$ cat config.mk
export PLATFORM = ihp-sg13g2
export DESIGN_NAME = tick_scheduler_flat
export DESIGN_NICKNAME = d
export VERILOG_FILES = /design/src/rtl/tick_sched_pkg.sv /design/src/rtl/tick_scheduler_if.sv /design/src/rtl/tick_channel.sv /design/src/rtl/tick_scheduler.sv /design/src/flat_wrapper.sv
export SDC_FILE = /design/constraint.sdc
export NUM_CORES = 1
export LEC_CHECK = 0
export BUFFER_PORTS_ARGS = -buffer_cell sg13g2_buf_2
export CORE_MARGIN = 35
export CORE_UTILIZATION = 55
export DETAILED_ROUTE_END_ITERATION = 10
export PLACE_DENSITY = 0.88
export SLEW_MARGIN = 20
export SYNTH_ARGS = -nofsm -noshare
export SYNTH_HDL_FRONTEND = slang
export SYNTH_SLANG_ARGS = --single-unit
export TNS_END_PERCENT = 20
$ cat constraint.sdc
create_clock -name clk -period 1.92 [get_ports clk]
set_input_delay 0.288 -clock clk [delete_from_list [all_inputs] [get_ports clk]]
set_output_delay 0.288 -clock clk [all_outputs]
set_load 0.05 [all_outputs]
$ cat src/rtl/tick_sched_pkg.sv
// Shared types and elaboration-time helpers for the tick scheduler.
package tick_sched_pkg;

  typedef enum logic {
    S_IDLE,
    S_HOLD
  } state_t;

  // Clamped to 1 so a mis-set TICK_FREQ can never yield a zero-length prescaler.
  function automatic int unsigned calc_prescale(input int unsigned freq_in,
                                                input int unsigned tick_freq);
    int unsigned ps;
    ps = (tick_freq == 0) ? 1 : freq_in / tick_freq;
    return (ps == 0) ? 1 : ps;
  endfunction

  function automatic int unsigned ch_idx_w(input int unsigned n);
    return (n <= 1) ? 1 : $clog2(n);
  endfunction

endpackage

$ cat src/rtl/tick_scheduler_if.sv
// Config port of the tick scheduler: host drives requests, scheduler answers ready/err.
interface tick_scheduler_if
  import tick_sched_pkg::*;
#(
  parameter int unsigned NUM_CH   = 4,
  parameter int unsigned PERIOD_W = 16
);
  localparam int unsigned CH_W = ch_idx_w(NUM_CH);

  logic                cfg_valid;
  logic                cfg_ready;
  logic [CH_W-1:0]     cfg_ch;
  logic                cfg_enable;
  logic [PERIOD_W-1:0] cfg_period;
  logic                cfg_err;

  modport master (
    output cfg_valid, cfg_ch, cfg_enable, cfg_period,
    input  cfg_ready, cfg_err
  );

  modport slave (
    input  cfg_valid, cfg_ch, cfg_enable, cfg_period,
    output cfg_ready, cfg_err
  );

endinterface

$ cat src/rtl/tick_channel.sv
// One scheduler channel: period counter, registered tick and toggled output.
// Optional TICK_SCHED_SYNC_EN adds a sync_clr input that realigns the channel.
module tick_channel
  import tick_sched_pkg::*;
#(
  parameter int unsigned PERIOD_W = 16
) (
  input  logic                clk,
  input  logic                reset,
  input  logic                base_tick,
  input  logic                load_now,
  input  logic                new_enable,
  input  logic                load_at_wrap,
  input  logic [PERIOD_W-1:0] new_period,
`ifdef TICK_SCHED_SYNC_EN
  input  logic                sync_clr,
`endif
  output logic                wrap,
  output logic                active,
  output logic                tick,
  output logic                out
);

  logic [PERIOD_W-1:0] period;
  logic [PERIOD_W-1:0] cnt;
  logic                en;

  assign active = en;
  assign wrap   = en && base_tick && (cnt == period - PERIOD_W'(1));

  always_ff @(posedge clk) begin
    if (reset) begin
      period <= '0;
      cnt    <= '0;
      en     <= 1'b0;
      out    <= 1'b0;
      tick   <= 1'b0;
    end else if (load_now) begin
      // A zero period is indistinguishable from a disable request.
      en     <= new_enable && (new_period != '0);
      period <= new_period;
      cnt    <= '0;
      out    <= 1'b0;
      tick   <= 1'b0;
`ifdef TICK_SCHED_SYNC_EN
    end else if (sync_clr) begin
      cnt  <= '0;
      out  <= 1'b0;
      tick <= 1'b0;
      if (load_at_wrap) begin
        period <= new_period;
      end
`endif
    end else begin
      tick <= wrap;
      if (wrap) begin
        cnt <= '0;
        out <= ~out;
        if (load_at_wrap) begin
          period <= new_period;
        end
      end else if (en && base_tick) begin
        cnt <= cnt + PERIOD_W'(1);
      end
    end
  end

endmodule

$ cat src/rtl/tick_scheduler.sv
// Shared prescaler plus NUM_CH programmable tick channels behind a valid/ready config port.
// Optional TICK_SCHED_SYNC_EN adds sync_req to realign prescaler and all channels.
module tick_scheduler
  import tick_sched_pkg::*;
#(
  parameter int unsigned FREQ_IN   = 1_000_000,
  parameter int unsigned TICK_FREQ = 1_000,
  parameter int unsigned NUM_CH    = 4,
  parameter int unsigned PERIOD_W  = 16
) (
  input  logic               clk,
  input  logic               reset,
`ifdef TICK_SCHED_SYNC_EN
  input  logic               sync_req,
`endif
  tick_scheduler_if.slave    cfg,
  output logic               base_tick,
  output logic [NUM_CH-1:0]  ch_tick,
  output logic [NUM_CH-1:0]  ch_out,
  output logic [NUM_CH-1:0]  ch_busy
);

  localparam int unsigned PRESCALE = calc_prescale(FREQ_IN, TICK_FREQ);
  localparam int unsigned CH_W     = ch_idx_w(NUM_CH);
  localparam int unsigned IDX_N    = 1 << CH_W;
  localparam logic [31:0] PS_LAST  = 32'(PRESCALE - 1);

  logic [31:0]         ps_cnt;
  state_t              state, state_nxt;
  logic [CH_W-1:0]     pend_ch, pend_ch_nxt;
  logic [PERIOD_W-1:0] pend_period, pend_period_nxt;
  logic [PERIOD_W-1:0] new_period;
  logic [CH_W-1:0]     sel_ch;
  logic                xfer;
  logic                err_q, err_nxt;

  logic [NUM_CH-1:0]   wrap_v, active_v;
  logic [IDX_N-1:0]    wrap_pad, active_pad, load_pad, busy_pad, ch_ok;

  assign sel_ch     = cfg.cfg_ch;
  assign wrap_pad   = IDX_N'(wrap_v);
  assign active_pad = IDX_N'(active_v);

  // Indices that encode past NUM_CH are flagged as errors instead of aliasing a channel.
  always_comb begin
    ch_ok = '0;
    for (int unsigned i = 0; i < IDX_N; i++) begin
      ch_ok[i] = (i < NUM_CH);
    end
  end

  always_ff @(posedge clk) begin
    if (reset) begin
      ps_cnt <= '0;
`ifdef TICK_SCHED_SYNC_EN
    end else if (sync_req) begin
      ps_cnt <= '0;
`endif
    end else if (ps_cnt == PS_LAST) begin
      ps_cnt <= '0;
    end else begin
      ps_cnt <= ps_cnt + 32'd1;
    end
  end

  assign base_tick = (ps_cnt == PS_LAST);

  assign xfer          = cfg.cfg_valid && (state == S_IDLE);
  assign cfg.cfg_ready = (state == S_IDLE);
  assign cfg.cfg_err   = err_q;
  assign new_period    = (state == S_HOLD) ? pend_period : cfg.cfg_period;

  always_comb begin
    state_nxt       = state;
    pend_ch_nxt     = pend_ch;
    pend_period_nxt = pend_period;
    load_pad        = '0;
    err_nxt         = 1'b0;
    unique case (state)
      S_IDLE: begin
        if (xfer) begin
          if (!ch_ok[sel_ch]) begin
            err_nxt = 1'b1;
          end else if (cfg.cfg_enable && (cfg.cfg_period != '0) && active_pad[sel_ch]) begin
            state_nxt       = S_HOLD;
            pend_ch_nxt     = sel_ch;
            pend_period_nxt = cfg.cfg_period;
          end else begin
            load_pad[sel_ch] = 1'b1;
          end
        end
      end
      S_HOLD: begin
        if (wrap_pad[pend_ch]) begin
          state_nxt = S_IDLE;
        end
      end
    endcase
`ifdef TICK_SCHED_SYNC_EN
    // The pending channel takes its new period on the sync edge itself.
    if (sync_req && (state == S_HOLD)) begin
      state_nxt = S_IDLE;
    end
`endif
  end

  always_ff @(posedge clk) begin
    if (reset) begin
      state       <= S_IDLE;
      pend_ch     <= '0;
      pend_period <= '0;
      err_q       <= 1'b0;
    end else begin
      state       <= state_nxt;
      pend_ch     <= pend_ch_nxt;
      pend_period <= pend_period_nxt;
      err_q       <= err_nxt;
    end
  end

  always_comb begin
    busy_pad = '0;
    if (state == S_HOLD) begin
      busy_pad[pend_ch] = 1'b1;
    end
    ch_busy = busy_pad[NUM_CH-1:0];
  end

  for (genvar i = 0; i < NUM_CH; i++) begin : g_ch
    tick_channel #(
      .PERIOD_W(PERIOD_W)
    ) u_ch (
      .clk          (clk),
      .reset        (reset),
      .base_tick    (base_tick),
      .load_now     (load_pad[i]),
      .new_enable   (cfg.cfg_enable),
      .load_at_wrap (ch_busy[i]),
      .new_period   (new_period),
`ifdef TICK_SCHED_SYNC_EN
      .sync_clr     (sync_req),
`endif
      .wrap         (wrap_v[i]),
      .active       (active_v[i]),
      .tick         (ch_tick[i]),
      .out          (ch_out[i])
    );
  end

endmodule

$ cat src/flat_wrapper.sv
// flat-port wrapper written by rule: the top's interface ports become plain ports
module tick_scheduler_flat import tick_sched_pkg::*;
#(
  parameter int unsigned FREQ_IN   = 1_000_000,
  parameter int unsigned TICK_FREQ = 1_000,
  parameter int unsigned NUM_CH    = 4,
  parameter int unsigned PERIOD_W  = 16
)
  (clk, reset, base_tick, ch_tick, ch_out, ch_busy, cfg_cfg_valid, cfg_cfg_ch, cfg_cfg_enable, cfg_cfg_period, cfg_cfg_ready, cfg_cfg_err);
  tick_scheduler_if #(.NUM_CH(NUM_CH), .PERIOD_W(PERIOD_W)) cfg_i ();
  input  logic clk;
  input  logic reset;
  output logic base_tick;
  output logic [NUM_CH-1:0] ch_tick;
  output logic [NUM_CH-1:0] ch_out;
  output logic [NUM_CH-1:0] ch_busy;
  input wire logic [$bits(cfg_i.cfg_valid)-1:0] cfg_cfg_valid;
  input wire logic [$bits(cfg_i.cfg_ch)-1:0] cfg_cfg_ch;
  input wire logic [$bits(cfg_i.cfg_enable)-1:0] cfg_cfg_enable;
  input wire logic [$bits(cfg_i.cfg_period)-1:0] cfg_cfg_period;
  output wire logic [$bits(cfg_i.cfg_ready)-1:0] cfg_cfg_ready;
  output wire logic [$bits(cfg_i.cfg_err)-1:0] cfg_cfg_err;
  assign cfg_i.cfg_valid = cfg_cfg_valid;
  assign cfg_i.cfg_ch = cfg_cfg_ch;
  assign cfg_i.cfg_enable = cfg_cfg_enable;
  assign cfg_i.cfg_period = cfg_cfg_period;
  assign cfg_cfg_ready = cfg_i.cfg_ready;
  assign cfg_cfg_err = cfg_i.cfg_err;
  tick_scheduler #(.FREQ_IN(FREQ_IN), .TICK_FREQ(TICK_FREQ), .NUM_CH(NUM_CH), .PERIOD_W(PERIOD_W)) u_core (.clk(clk), .reset(reset), .cfg(cfg_i), .base_tick(base_tick), .ch_tick(ch_tick), .ch_out(ch_out), .ch_busy(ch_busy));
endmodule
==> run summary, run 1 <==
Post-CTS Hold Buffers: 0
die area: 0.0705 mm2
Final nets: 1,667
WS Path Type: reg2reg
Static Leak: 911 nW
final WL: 42,600 um
port bufs: 35
Vias: 10,200
Final ANT Viol Nets: 0
status: finished with violations
PwrDens: 399 mW/mm2
Pwr Total: 9.95 mW
num tapcells: 0
CTS tree: built
Clk pin slew, worst setup/hold paths: 0.03 ns
initial DRC count: 871
# setup viols final: 42
Starting Density: 0.570
final-report max-slew violation count: 0
Post-DP Area: 0.0229 mm2
pin slew with the least headroom to its limit: 0.538 ns
die height: 266 um
P&R area growth vs syn: 18.6%
register area share after synthesis: 0.445
Critical Path Fanout Max: 8
routability cong.: 0.472
htree depth: 5
first-pass GRT wire length: 63,700 um
drt wl/cell: 25.9 um
Syn Inst Count: 1,326
Critical Path Source: u_core.ps_cnt[12]
mean area per synthesized cell: 15.9 um2
initial antenna violation count: 0
pin count of the biggest net entering global routing: 17
number of inserted diodes: 0
Max Freq: 490 MHz
io pins: 37
vias per cell: 6.20
number of global-route vias before repair: 9,488
Core ar.: 0.0369 mm2
Mapped Area: 0.0210 mm2
commonest cells after routing, fill and taps aside: tiehi (191), dfrbpq_1 (187), nor2_1 (159)
DR DRC count: 0
Final period util: 1.06
Row Count: 50
top_reg_cell synth: dfrbpq_1
synth warn: 1
clk buf depth: 3
share of post-route cells with drive strength above 1: 0.106
final hold violation count: 0
CP required: 2.17 ns
Seq cells post-synth: 191
Tmin final: 2.04 ns
Metal4 wire length: 3100 um
worst skew pair latency: 0.38 ns
final instance area: 0.0249 mm2
Detailed Place HPWL: 30,300 um
Worst EP arrival: 2.29 ns
Reg-to-Reg Start: u_core.ps_cnt[12]
commonest non-fill, non-tap cell in the layout: tiehi
Max transition margin: 0.786
Clock Sinks: 191
post-place setup slack: -0.102 ns
clk root buf: buf_8
max-fanout violation count: 1
DR pass1 iterations: 5
GR Util All Layers: 0.0759
hold slack: 0.101 ns
setup TNS: -2.73 ns
hold wc startpoint: cfg_cfg_period[1]
TritonCTS buffer count: 49
skew final: 0.0105 ns
Die Width: 266 um
Metal3 wire length: 16,700 um
worst hold-check path type: in2reg
Metal2 wire length: 22,800 um
failing checks: fanout limit, setup timing
max_cap viols: 0
crit path launch type: register
total congestion overflow: 0
RSZ-0062 raised after global routing: yes
worst vdd ir: 5770 uV
CP Capture Type: register
Unique masters post-synth: 34
final setup margin: -0.123 ns
[kinds of logic after synthesis]
| family | Yosys count | share of synthesized area |
|---|---|---|
| flip-flops | 191 | 0.445 |
| AO/OA/AOI/OAI | 96 | 0.0448 |
| AND/OR/NAND/NOR | 653 | 0.283 |
| XOR/XNOR | 143 | 0.0987 |
| other | 2 | 0.000690 |
| multiplexers | 81 | 0.0708 |
| buffers and inverters | 160 | 0.0575 |
[worst max-delay path, stage by stage (launching register included)]
cell	delay [ns]
dfrbpq_2	0.19
nor4_2	0.14
nand3_1	0.15
buf_1	0.13
nor4_2	0.20
buf_2	0.14
nand4_1	0.13
or4_1	0.21
nor4_2	0.20
a21oi_2	0.12
buf_4	0.14
mux2_1	0.15
[repair_timing]
item                       CTS  global route
setup endpoints to repair   67           137
resized for setup            7            57
setup buffers                3            17
hold endpoints to repair     0             0
pin swaps                    3            23
[routing by layer]
metal,up-vias,part of all wire,global-route usage
Metal1,5061,-,-
Metal2,4646,0.53,0.200
Metal3,487,0.39,0.108
Metal4,10,0.073,0.00530
Metal5,-,0.0012,0
[report_power, final]
part | total [mW] | switching, mW | internal, mW
clock network | 3.76 | 1.27 | 2.49
registers | 5.50 | 0.0417 | 5.46
logic | 0.689 | 0.402 | 0.287
[final timing paths]
kind	to	slack, ns	cells after the start
setup / recovery	u_core.g_ch[0].u_ch.period[13]	-0.12	11
hold / removal	u_core.pend_period[1]	0.10	3
setup reg to reg	u_core.g_ch[0].u_ch.period[13]	-0.12	11
hold reg to reg	u_core.ps_cnt[0]	0.28	1
[per-stage QoR]
step / cells / util
after floorplan: 1516 / -
after global placement: 1573 / 0.619
after detailed placement: 1574 / 0.620
after CTS: 1629 / 0.663
after global routing: 1646 / 0.676
final: 1646 / 0.676
[flip-flops by register name, summed over array words and instances (netlist names)]
| register | count |
|---|---|
| u_core.g_ch.u_ch.active | 4 |
| u_core.g_ch.u_ch.cnt | 64 |
| u_core.g_ch.u_ch.out | 4 |
| u_core.g_ch.u_ch.period | 64 |
| u_core.g_ch.u_ch.tick | 4 |
| u_core.pend_ch | 2 |
| u_core.pend_period | 16 |
| u_core.ps_cnt | 32 |
| u_core.state | 1 |
[synthesized netlist by cell type, types with 3 or more instances]
cell type,count,area [um2]
nor2_1,163,1180
buf_1,80,581
inv_1,52,283
or3_1,12,152
nor4_1,47,512
nand3b_1,6,76.2
a221oi_1,8,116
a22oi_1,9,97.6
and2_1,19,172
buf_4,14,203
dfrbpq_1,191,9360
nand2_1,125,907
nand4_1,35,381
and4_1,7,102
nand3_1,51,463
or2_1,12,109
buf_2,13,118
xnor2_1,96,1390
nor3_1,42,381
xor2_1,47,682
and3_1,18,229
mux2_1,80,1450
nor2b_1,77,699
o21ai_1,18,163
a21o_1,3,38.1
nor4_2,13,283
or4_1,10,145
nand2b_1,15,136
a21oi_1,58,526
[final cells by class]
class	instances	area (um2)
flip-flops and latches	191	9360
tie cells	192	1390
clock buffers	51	1520
multi-input cells	973	10700
fillers	1648	12000
inverters	52	283
clock inverters	1	5.44
repair buffers	186	1700
Power figures use the tool's default switching activity.
==> run 2: changes to the inputs <==
Settings changed: BUFFER_PORTS_ARGS -buffer_cell sg13g2_buf_2 to -buffer_cell sg13g2_buf_1, CORE_UTILIZATION 55 to 50, PLACE_DENSITY 0.88 to 0.82.
==> run 2 against run 1 <==
Compared with the run above:
- the run ends with fanout limit unresolved
- sequential share of layout area up 0.22 points
- global-route usage decreased by 0.67 points
- combinational power increased by 0.7%
- clock-buffer cell count unchanged
- critical path type unchanged
- non-clock buffer count up 2
- die area increased by 7.3%
- first-iteration DRC count fell by 26%
- critical endpoint is now u_core.g_ch[2].u_ch.period[9]
- via count down 3.9%
==> run summary, run 2 (synthesis results as in run 1) <==
max-fanout violation count: 1 (unchanged)
crit path launch type: register (unchanged)
worst vdd ir: 8380 uV (was 5770 uV)
final WL: 40,500 um (was 42,600 um)
share of post-route cells with drive strength above 1: 0.0771 (was 0.106)
DR DRC count: 0 (unchanged)
Final nets: 1,669 (was 1,667)
final setup margin: 0.0734 ns (was -0.123 ns)
biggest regs: u_core.g_ch.u_ch.cnt x64, u_core.g_ch.u_ch.period x64, u_core.ps_cnt x32 (unchanged)
total congestion overflow: 0 (unchanged)
Max Freq: 542 MHz (was 490 MHz)
commonest non-fill, non-tap cell in the layout: tiehi (unchanged)
FF+latch area: 0.00936 mm2 (unchanged)
Static Leak: 1150 nW (was 911 nW)
CTS tree: built (unchanged)
Max transition margin: 0.812 (was 0.786)
Core ar.: 0.0411 mm2 (was 0.0369 mm2)
first-pass GRT wire length: 62,800 um (was 63,700 um)
TritonCTS buffer count: 49 (unchanged)
Metal3 wire length: 16,000 um (was 16,700 um)
port bufs: 35 (unchanged)
WS Path Type: reg2reg (unchanged)
initial antenna violation count: 0 (unchanged)
Clk pin slew, worst setup/hold paths: 0.03 ns (about the same)
P&R area growth vs syn: 17.9% (was 18.6%)
die height: 275 um (was 266 um)
Clock Sinks: 191 (unchanged)
max_cap viols: 0 (unchanged)
Post-CTS Hold Buffers: 0 (unchanged)
pin slew with the least headroom to its limit: 0.472 ns (was 0.538 ns)
area of the multi-input gates: 0.0107 mm2 (about the same)
routability cong.: 0.492 (was 0.472)
number of inserted diodes: 0 (unchanged)
Starting Density: 0.512 (was 0.570)
vias per cell: 5.95 (was 6.20)
Row Count: 53 (was 50)
Detailed Place HPWL: 30,800 um (was 30,300 um)
CP required: 2.18 ns (was 2.17 ns)
Worst path slowest cell: or4_1 (unchanged)
Vias: 9,801 (was 10,200)
Final period util: 0.962 (was 1.06)
worst skew pair latency: 0.38 ns (about the same)
pin count of the biggest net entering global routing: 17 (unchanged)
Metal4 wire length: 2180 um (was 3100 um)
final-report max-slew violation count: 0 (unchanged)
RSZ-0062 raised after global routing: yes (unchanged)
initial DRC count: 643 (was 871)
fillers: 2,088 (was 1,648)
clk root buf: buf_8 (unchanged)
clk buf depth: 3 (unchanged)
Final Core Density: 0.604 (was 0.676)
CP Capture Type: register (unchanged)
Switching Fraction: 0.170 (was 0.173)
Die Width: 275 um (was 266 um)
Int Power: 8.24 mW (was 8.23 mW)
Final ANT Viol Nets: 0 (unchanged)
Seq pwr share: 0.554 (was 0.553)
drt wl/cell: 24.6 um (was 25.9 um)
htree depth: 5 (unchanged)
crit path cell chain: nor4_2 > nand3_1 > buf_1 > or4_1 > nand3_1 > nand4_1 > nor4_2 > a21oi_1 > buf_1 > mux2_1 (was nor4_2 > nand3_1 > buf_1 > nor4_2 > buf_2 > nand4_1 > or4_1 > nor4_2 > a21oi_2 > buf_4 > mux2_1)
Worst EP arrival: 2.11 ns (was 2.29 ns)
final hold violation count: 0 (unchanged)
GR Util All Layers: 0.0692 (was 0.0759)
# setup viols final: 0 (was 42)
commonest cells after routing, fill and taps aside: tiehi (191), dfrbpq_1 (187), nor2_1 (163) (was tiehi (191), dfrbpq_1 (187), nor2_1 (159))
PwrDens: 401 mW/mm2 (was 399 mW/mm2)
Tmin final: 1.85 ns (was 2.04 ns)
total net switching power: 1.69 mW (was 1.72 mW)
status: finished with violations (unchanged)
number of global-route vias before repair: 9,584 (was 9,488)
max incr delay on CP: 0.23 ns (was 0.21 ns)
Comb power frac: 0.070 (was 0.069)
post-place setup slack: -0.0114 ns (was -0.102 ns)
worst hold-check path type: in2reg (unchanged)
DR pass1 iterations: 5 (unchanged)
io pins: 37 (unchanged)
failing checks: fanout limit (was fanout limit, setup timing)
num tapcells: 0 (unchanged)
skew final: 0.0134 ns (was 0.0105 ns)
clock power share: 0.376 (was 0.378)
Metal2 wire length: 22,300 um (was 22,800 um)
Critical Path Fanout Max: 6 (was 8)
die area: 0.0757 mm2 (was 0.0705 mm2)
-- run 2: final cells by class --
cell class                      count  share of cell area
Timing Repair Buffer              188              0.0636
Inverter                           52              0.0114
Tie cell                          192              0.0562
Sequential cell                   191               0.378
Clock inverter                      1            0.000219
Multi-Input combinational cell    973               0.430
Clock buffer                       51              0.0612
-- run 2: power by group through the flow --
stage / clock [mW] / combinational [mW] / sequential, mW
2_1_floorplan: 0 / 0.491 / 5.53
5_1_grt: 3.93 / 0.758 / 5.50
6_report: 3.74 / 0.694 / 5.50
3_5_place_dp: 0 / 0.631 / 5.55
3_3_place_gp: 0 / 0.611 / 5.55
4_1_cts: 3.76 / 0.639 / 5.50
-- run 2: worst paths after layout --
kind | slack [ns] | startpoint | cells after the start | to
worst max register to register | 0.07 | u_core.g_ch[2].u_ch.period[5] | 10 | u_core.g_ch[2].u_ch.period[9]
worst max-delay path | 0.07 | u_core.g_ch[2].u_ch.period[5] | 10 | u_core.g_ch[2].u_ch.period[9]
worst min-delay path | 0.10 | cfg_cfg_period[4] | 3 | u_core.pend_period[4]
worst min register to register | 0.28 | u_core.ps_cnt[0] | 1 | u_core.ps_cnt[0]
-- run 2: per-layer routing --
| layer | track usage | part of all wire | vias up |
|---|---|---|---|
| Metal5 | 0 | 0.000049 | - |
| Metal1 | - | - | 5067 |
| Metal4 | 0.00357 | 0.054 | 2 |
| Metal2 | 0.183 | 0.55 | 4351 |
| Metal3 | 0.0993 | 0.39 | 381 |
-- run 2: what timing repair did --
item / 4_1_cts / 5_1_grt
gates resized for setup: 3 / 37
setup endpoints to repair: 30 / 129
setup buffers: 2 / 17
pin swaps: 1 / 17
gates cloned: 0 / 0
-- run 2: metrics by stage --
step                      total power [mW]  cell area [um2]  cells  hold WS, ns  setup TNS [ns]
after floorplan                       6.02            22500   1516        0.252          -0.758
after global placement                6.16            22900   1577        0.265          -0.353
after detailed placement              6.18            22900   1577        0.277         -0.0213
after CTS                             9.90            24400   1631       0.0787               0
after global routing                  10.2            24800   1648       0.0659          -0.552
final                                 9.94            24800   1648        0.105               0
-- run 2: worst max-delay path, delay by kind of cell, from the launching register on --
family	cells	cell delay (ns)
compound gates	1	0.15
flops	1	0.22
buf+inv	2	0.30
simple gates	6	0.90
mux	1	0.16
==> run 3: changes to the inputs <==
Settings changed: PLACE_DENSITY 0.82 to default, PLACE_DENSITY_LB_ADDON from default to 0.1.
==> run 3 against run 2 <==
Compared with the run above:
- highest routed layer is now Metal4
- clock skew shrank 0.0051 ns
- via count decreased by 2.4%
- worst setup slack lost 0.047 ns
- wire length rose by 1.3%
- critical path depth up 1
- sequential share of layout area down 0.61 points
- the flow still finishes with violations (fanout limit)
- fmax down 2.5%
- sequential power hardly changed
==> run summary, run 3 (synthesis results as in run 1) <==
status: finished with violations (unchanged)
failing checks: fanout limit (unchanged)
Core ar.: 0.0411 mm2 (unchanged)
Hold EP: u_core.pend_period[9] (was u_core.pend_period[4])
commonest cells after routing, fill and taps aside: tiehi (191), dfrbpq_1 (186), buf_1 (181) (was tiehi (191), dfrbpq_1 (187), nor2_1 (163))
TritonCTS buffer count: 49 (unchanged)
skew final: 0.00830 ns (was 0.0134 ns)
R2R Path End: u_core.g_ch[0].u_ch.period[10] (was u_core.g_ch[2].u_ch.period[9])
area of the multi-input gates: 0.0107 mm2 (about the same)
Critical Path Fanout Max: 8 (was 6)
io pins: 37 (unchanged)
crit path launch type: register (unchanged)
GR Util All Layers: 0.0710 (was 0.0692)
Die Width: 275 um (unchanged)
drt wl/cell: 24.4 um (was 24.6 um)
DR pass1 iterations: 5 (unchanged)
port bufs: 35 (unchanged)
vias per cell: 5.69 (was 5.95)
max_cap viols: 0 (unchanged)
Metal4 wire length: 1050 um (was 2180 um)
clk root buf: buf_8 (unchanged)
Clock Sinks: 191 (unchanged)
Post-CTS Hold Buffers: 0 (unchanged)
Hold Path Depth: 3 (unchanged)
worst hold-check path type: in2reg (unchanged)
Pwr Total: 9.98 mW (was 9.94 mW)
cell repeated most along the worst path: buf_1
# setup viols final: 0 (unchanged)
routability cong.: 0.486 (was 0.492)
pin count of the biggest net entering global routing: 17 (unchanged)
Max Freq: 528 MHz (was 542 MHz)
CP Buf/Inv Count: 3 (was 2)
Top delay family on crit path: simple AND/OR/NAND/NOR gates (unchanged)
number of inserted diodes: 0 (unchanged)
final WL: 41,000 um (was 40,500 um)
final setup margin: 0.0265 ns (was 0.0734 ns)
Starting Density: 0.512 (unchanged)
Final nets: 1,700 (was 1,669)
clk buf depth: 3 (unchanged)
max-fanout violation count: 1 (unchanged)
num tapcells: 0 (unchanged)
Reg-to-Reg Start: u_core.g_ch[0].u_ch.period[7] (was u_core.g_ch[2].u_ch.period[5])
CTS tree: built (unchanged)
htree depth: 5 (unchanged)
die height: 275 um (unchanged)
R2R depth: 11 (was 10)
Tmin final: 1.89 ns (was 1.85 ns)
CP required: 2.17 ns (was 2.18 ns)
fillers: 2,191 (was 2,088)
max incr delay on CP: 0.22 ns (was 0.23 ns)
setup TNS: 0 ns (unchanged)
DR DRC count: 0 (unchanged)
Static Leak: 1110 nW (was 1150 nW)
RSZ-0062 raised after global routing: yes (unchanged)
Worst path slowest cell: dfrbpq_1 (was or4_1)
WS Path Type: reg2reg (unchanged)
Final ANT Viol Nets: 0 (unchanged)
Metal2 wire length: 21,900 um (was 22,300 um)
Final period util: 0.986 (was 0.962)
Vias: 9,567 (was 9,801)
initial antenna violation count: 0 (unchanged)
Metal3 wire length: 18,100 um (was 16,000 um)
number of global-route vias before repair: 9,771 (was 9,584)
Detailed Place HPWL: 31,600 um (was 30,800 um)
commonest non-fill, non-tap cell in the layout: tiehi (unchanged)
worst vdd ir: 6910 uV (was 8380 uV)
Worst EP arrival: 2.15 ns (was 2.11 ns)
PwrDens: 396 mW/mm2 (was 401 mW/mm2)
Max transition margin: 0.833 (was 0.812)
Row Count: 53 (unchanged)
final-report max-slew violation count: 0 (unchanged)
total congestion overflow: 0 (unchanged)
first-pass GRT wire length: 64,200 um (was 62,800 um)
pin slew with the least headroom to its limit: 0.418 ns (was 0.472 ns)
share of post-route cells with drive strength above 1: 0.0851 (was 0.0771)
Clk pin slew, worst setup/hold paths: 0.03 ns (about the same)
CP Capture Type: register (unchanged)
P&R area growth vs syn: 19.9% (was 17.9%)
internal reg-to-reg setup slack: 0.03 ns (was 0.07 ns)
biggest regs: u_core.g_ch.u_ch.cnt x64, u_core.g_ch.u_ch.period x64, u_core.ps_cnt x32 (unchanged)
initial DRC count: 455 (was 643)
FF+latch area: 0.00937 mm2 (was 0.00936 mm2)
worst skew pair latency: 0.38 ns (about the same)
post-place setup slack: -0.0353 ns (was -0.0114 ns)
final hold violation count: 0 (unchanged)
hold wc startpoint: cfg_cfg_period[9] (was cfg_cfg_period[4])
die area: 0.0757 mm2 (unchanged)
crit path cell chain: nor4_1 > nand3_1 > buf_1 > buf_1 > nor3_1 > or3_1 > nand2b_1 > nor4_2 > a21oi_2 > buf_8 > mux2_1 (was nor4_2 > nand3_1 > buf_1 > or4_1 > nand3_1 > nand4_1 > nor4_2 > a21oi_1 > buf_1 > mux2_1)
## run 3: cell types whose count changed in the layout (fill, tap and decap cells not counted), sizes merged
cell  previous run  this run
buf            239       271
## run 3: how the worst max path moves through the flow
stage / end / slack [ns] / start / cells past startpoint
floorplan: u_core.g_ch[3].u_ch.period[10] / -0.05 / u_core.ps_cnt[30] / 10
global placement: u_core.g_ch[2].u_ch.cnt[10] / 0.03 / cfg_cfg_period[11] / 10
detailed placement: u_core.g_ch[0].u_ch.period[10] / -0.04 / u_core.ps_cnt[31] / 11
CTS: u_core.g_ch[3].u_ch.cnt[15] / -0.03 / u_core.ps_cnt[25] / 9
global route: u_core.g_ch[0].u_ch.period[10] / -0.15 / u_core.ps_cnt[25] / 10
finish: u_core.g_ch[0].u_ch.period[10] / 0.03 / u_core.g_ch[0].u_ch.period[7] / 11
## run 3: repair_timing
action	in CTS	in global routing
resized for setup	8	42
endpoints found under the setup margin	30	139
setup buffers	1	22
pin swaps	3	24
## run 3: worst min-delay path: stages
cell,delay [ns]
buf_1,0.07
nand2_1,0.04
a21oi_1,0.05
## run 3: through the flow
step	utilization	cell area [um2]	instances	hold WS, ns
4_1_cts	0.603	24800	1659	0.0919
2_1_floorplan	-	22500	1516	0.252
5_1_grt	0.614	25200	1680	0.0949
6_report	0.614	25200	1680	0.111
3_3_place_gp	0.565	23200	1605	0.267
3_5_place_dp	0.565	23200	1605	0.264
## run 3: power breakdown
group / internal, mW / total (mW) / switching, mW
sequential: 5.46 / 5.50 / 0.0370
clock: 2.49 / 3.77 / 1.28
combinational: 0.307 / 0.712 / 0.405
total: 8.26 / 9.98 / 1.72
## run 3: layout make-up
class | count | share of cell area
Sequential cell | 191 | 0.371
Clock inverter | 1 | 0.000216
Tie cell | 192 | 0.0553
Inverter | 52 | 0.0112
Clock buffer | 52 | 0.0605
Multi-Input combinational cell | 973 | 0.424
Timing Repair Buffer | 219 | 0.0773
## run 3: layer usage
metal | vias to the layer above | GRT usage | part of all wire
Metal4 | 0 | 0.00206 | 0.026
Metal5 | - | 0 | 0
Metal2 | 4275 | 0.173 | 0.53
Metal3 | 169 | 0.115 | 0.44
Metal1 | 5123 | - | -
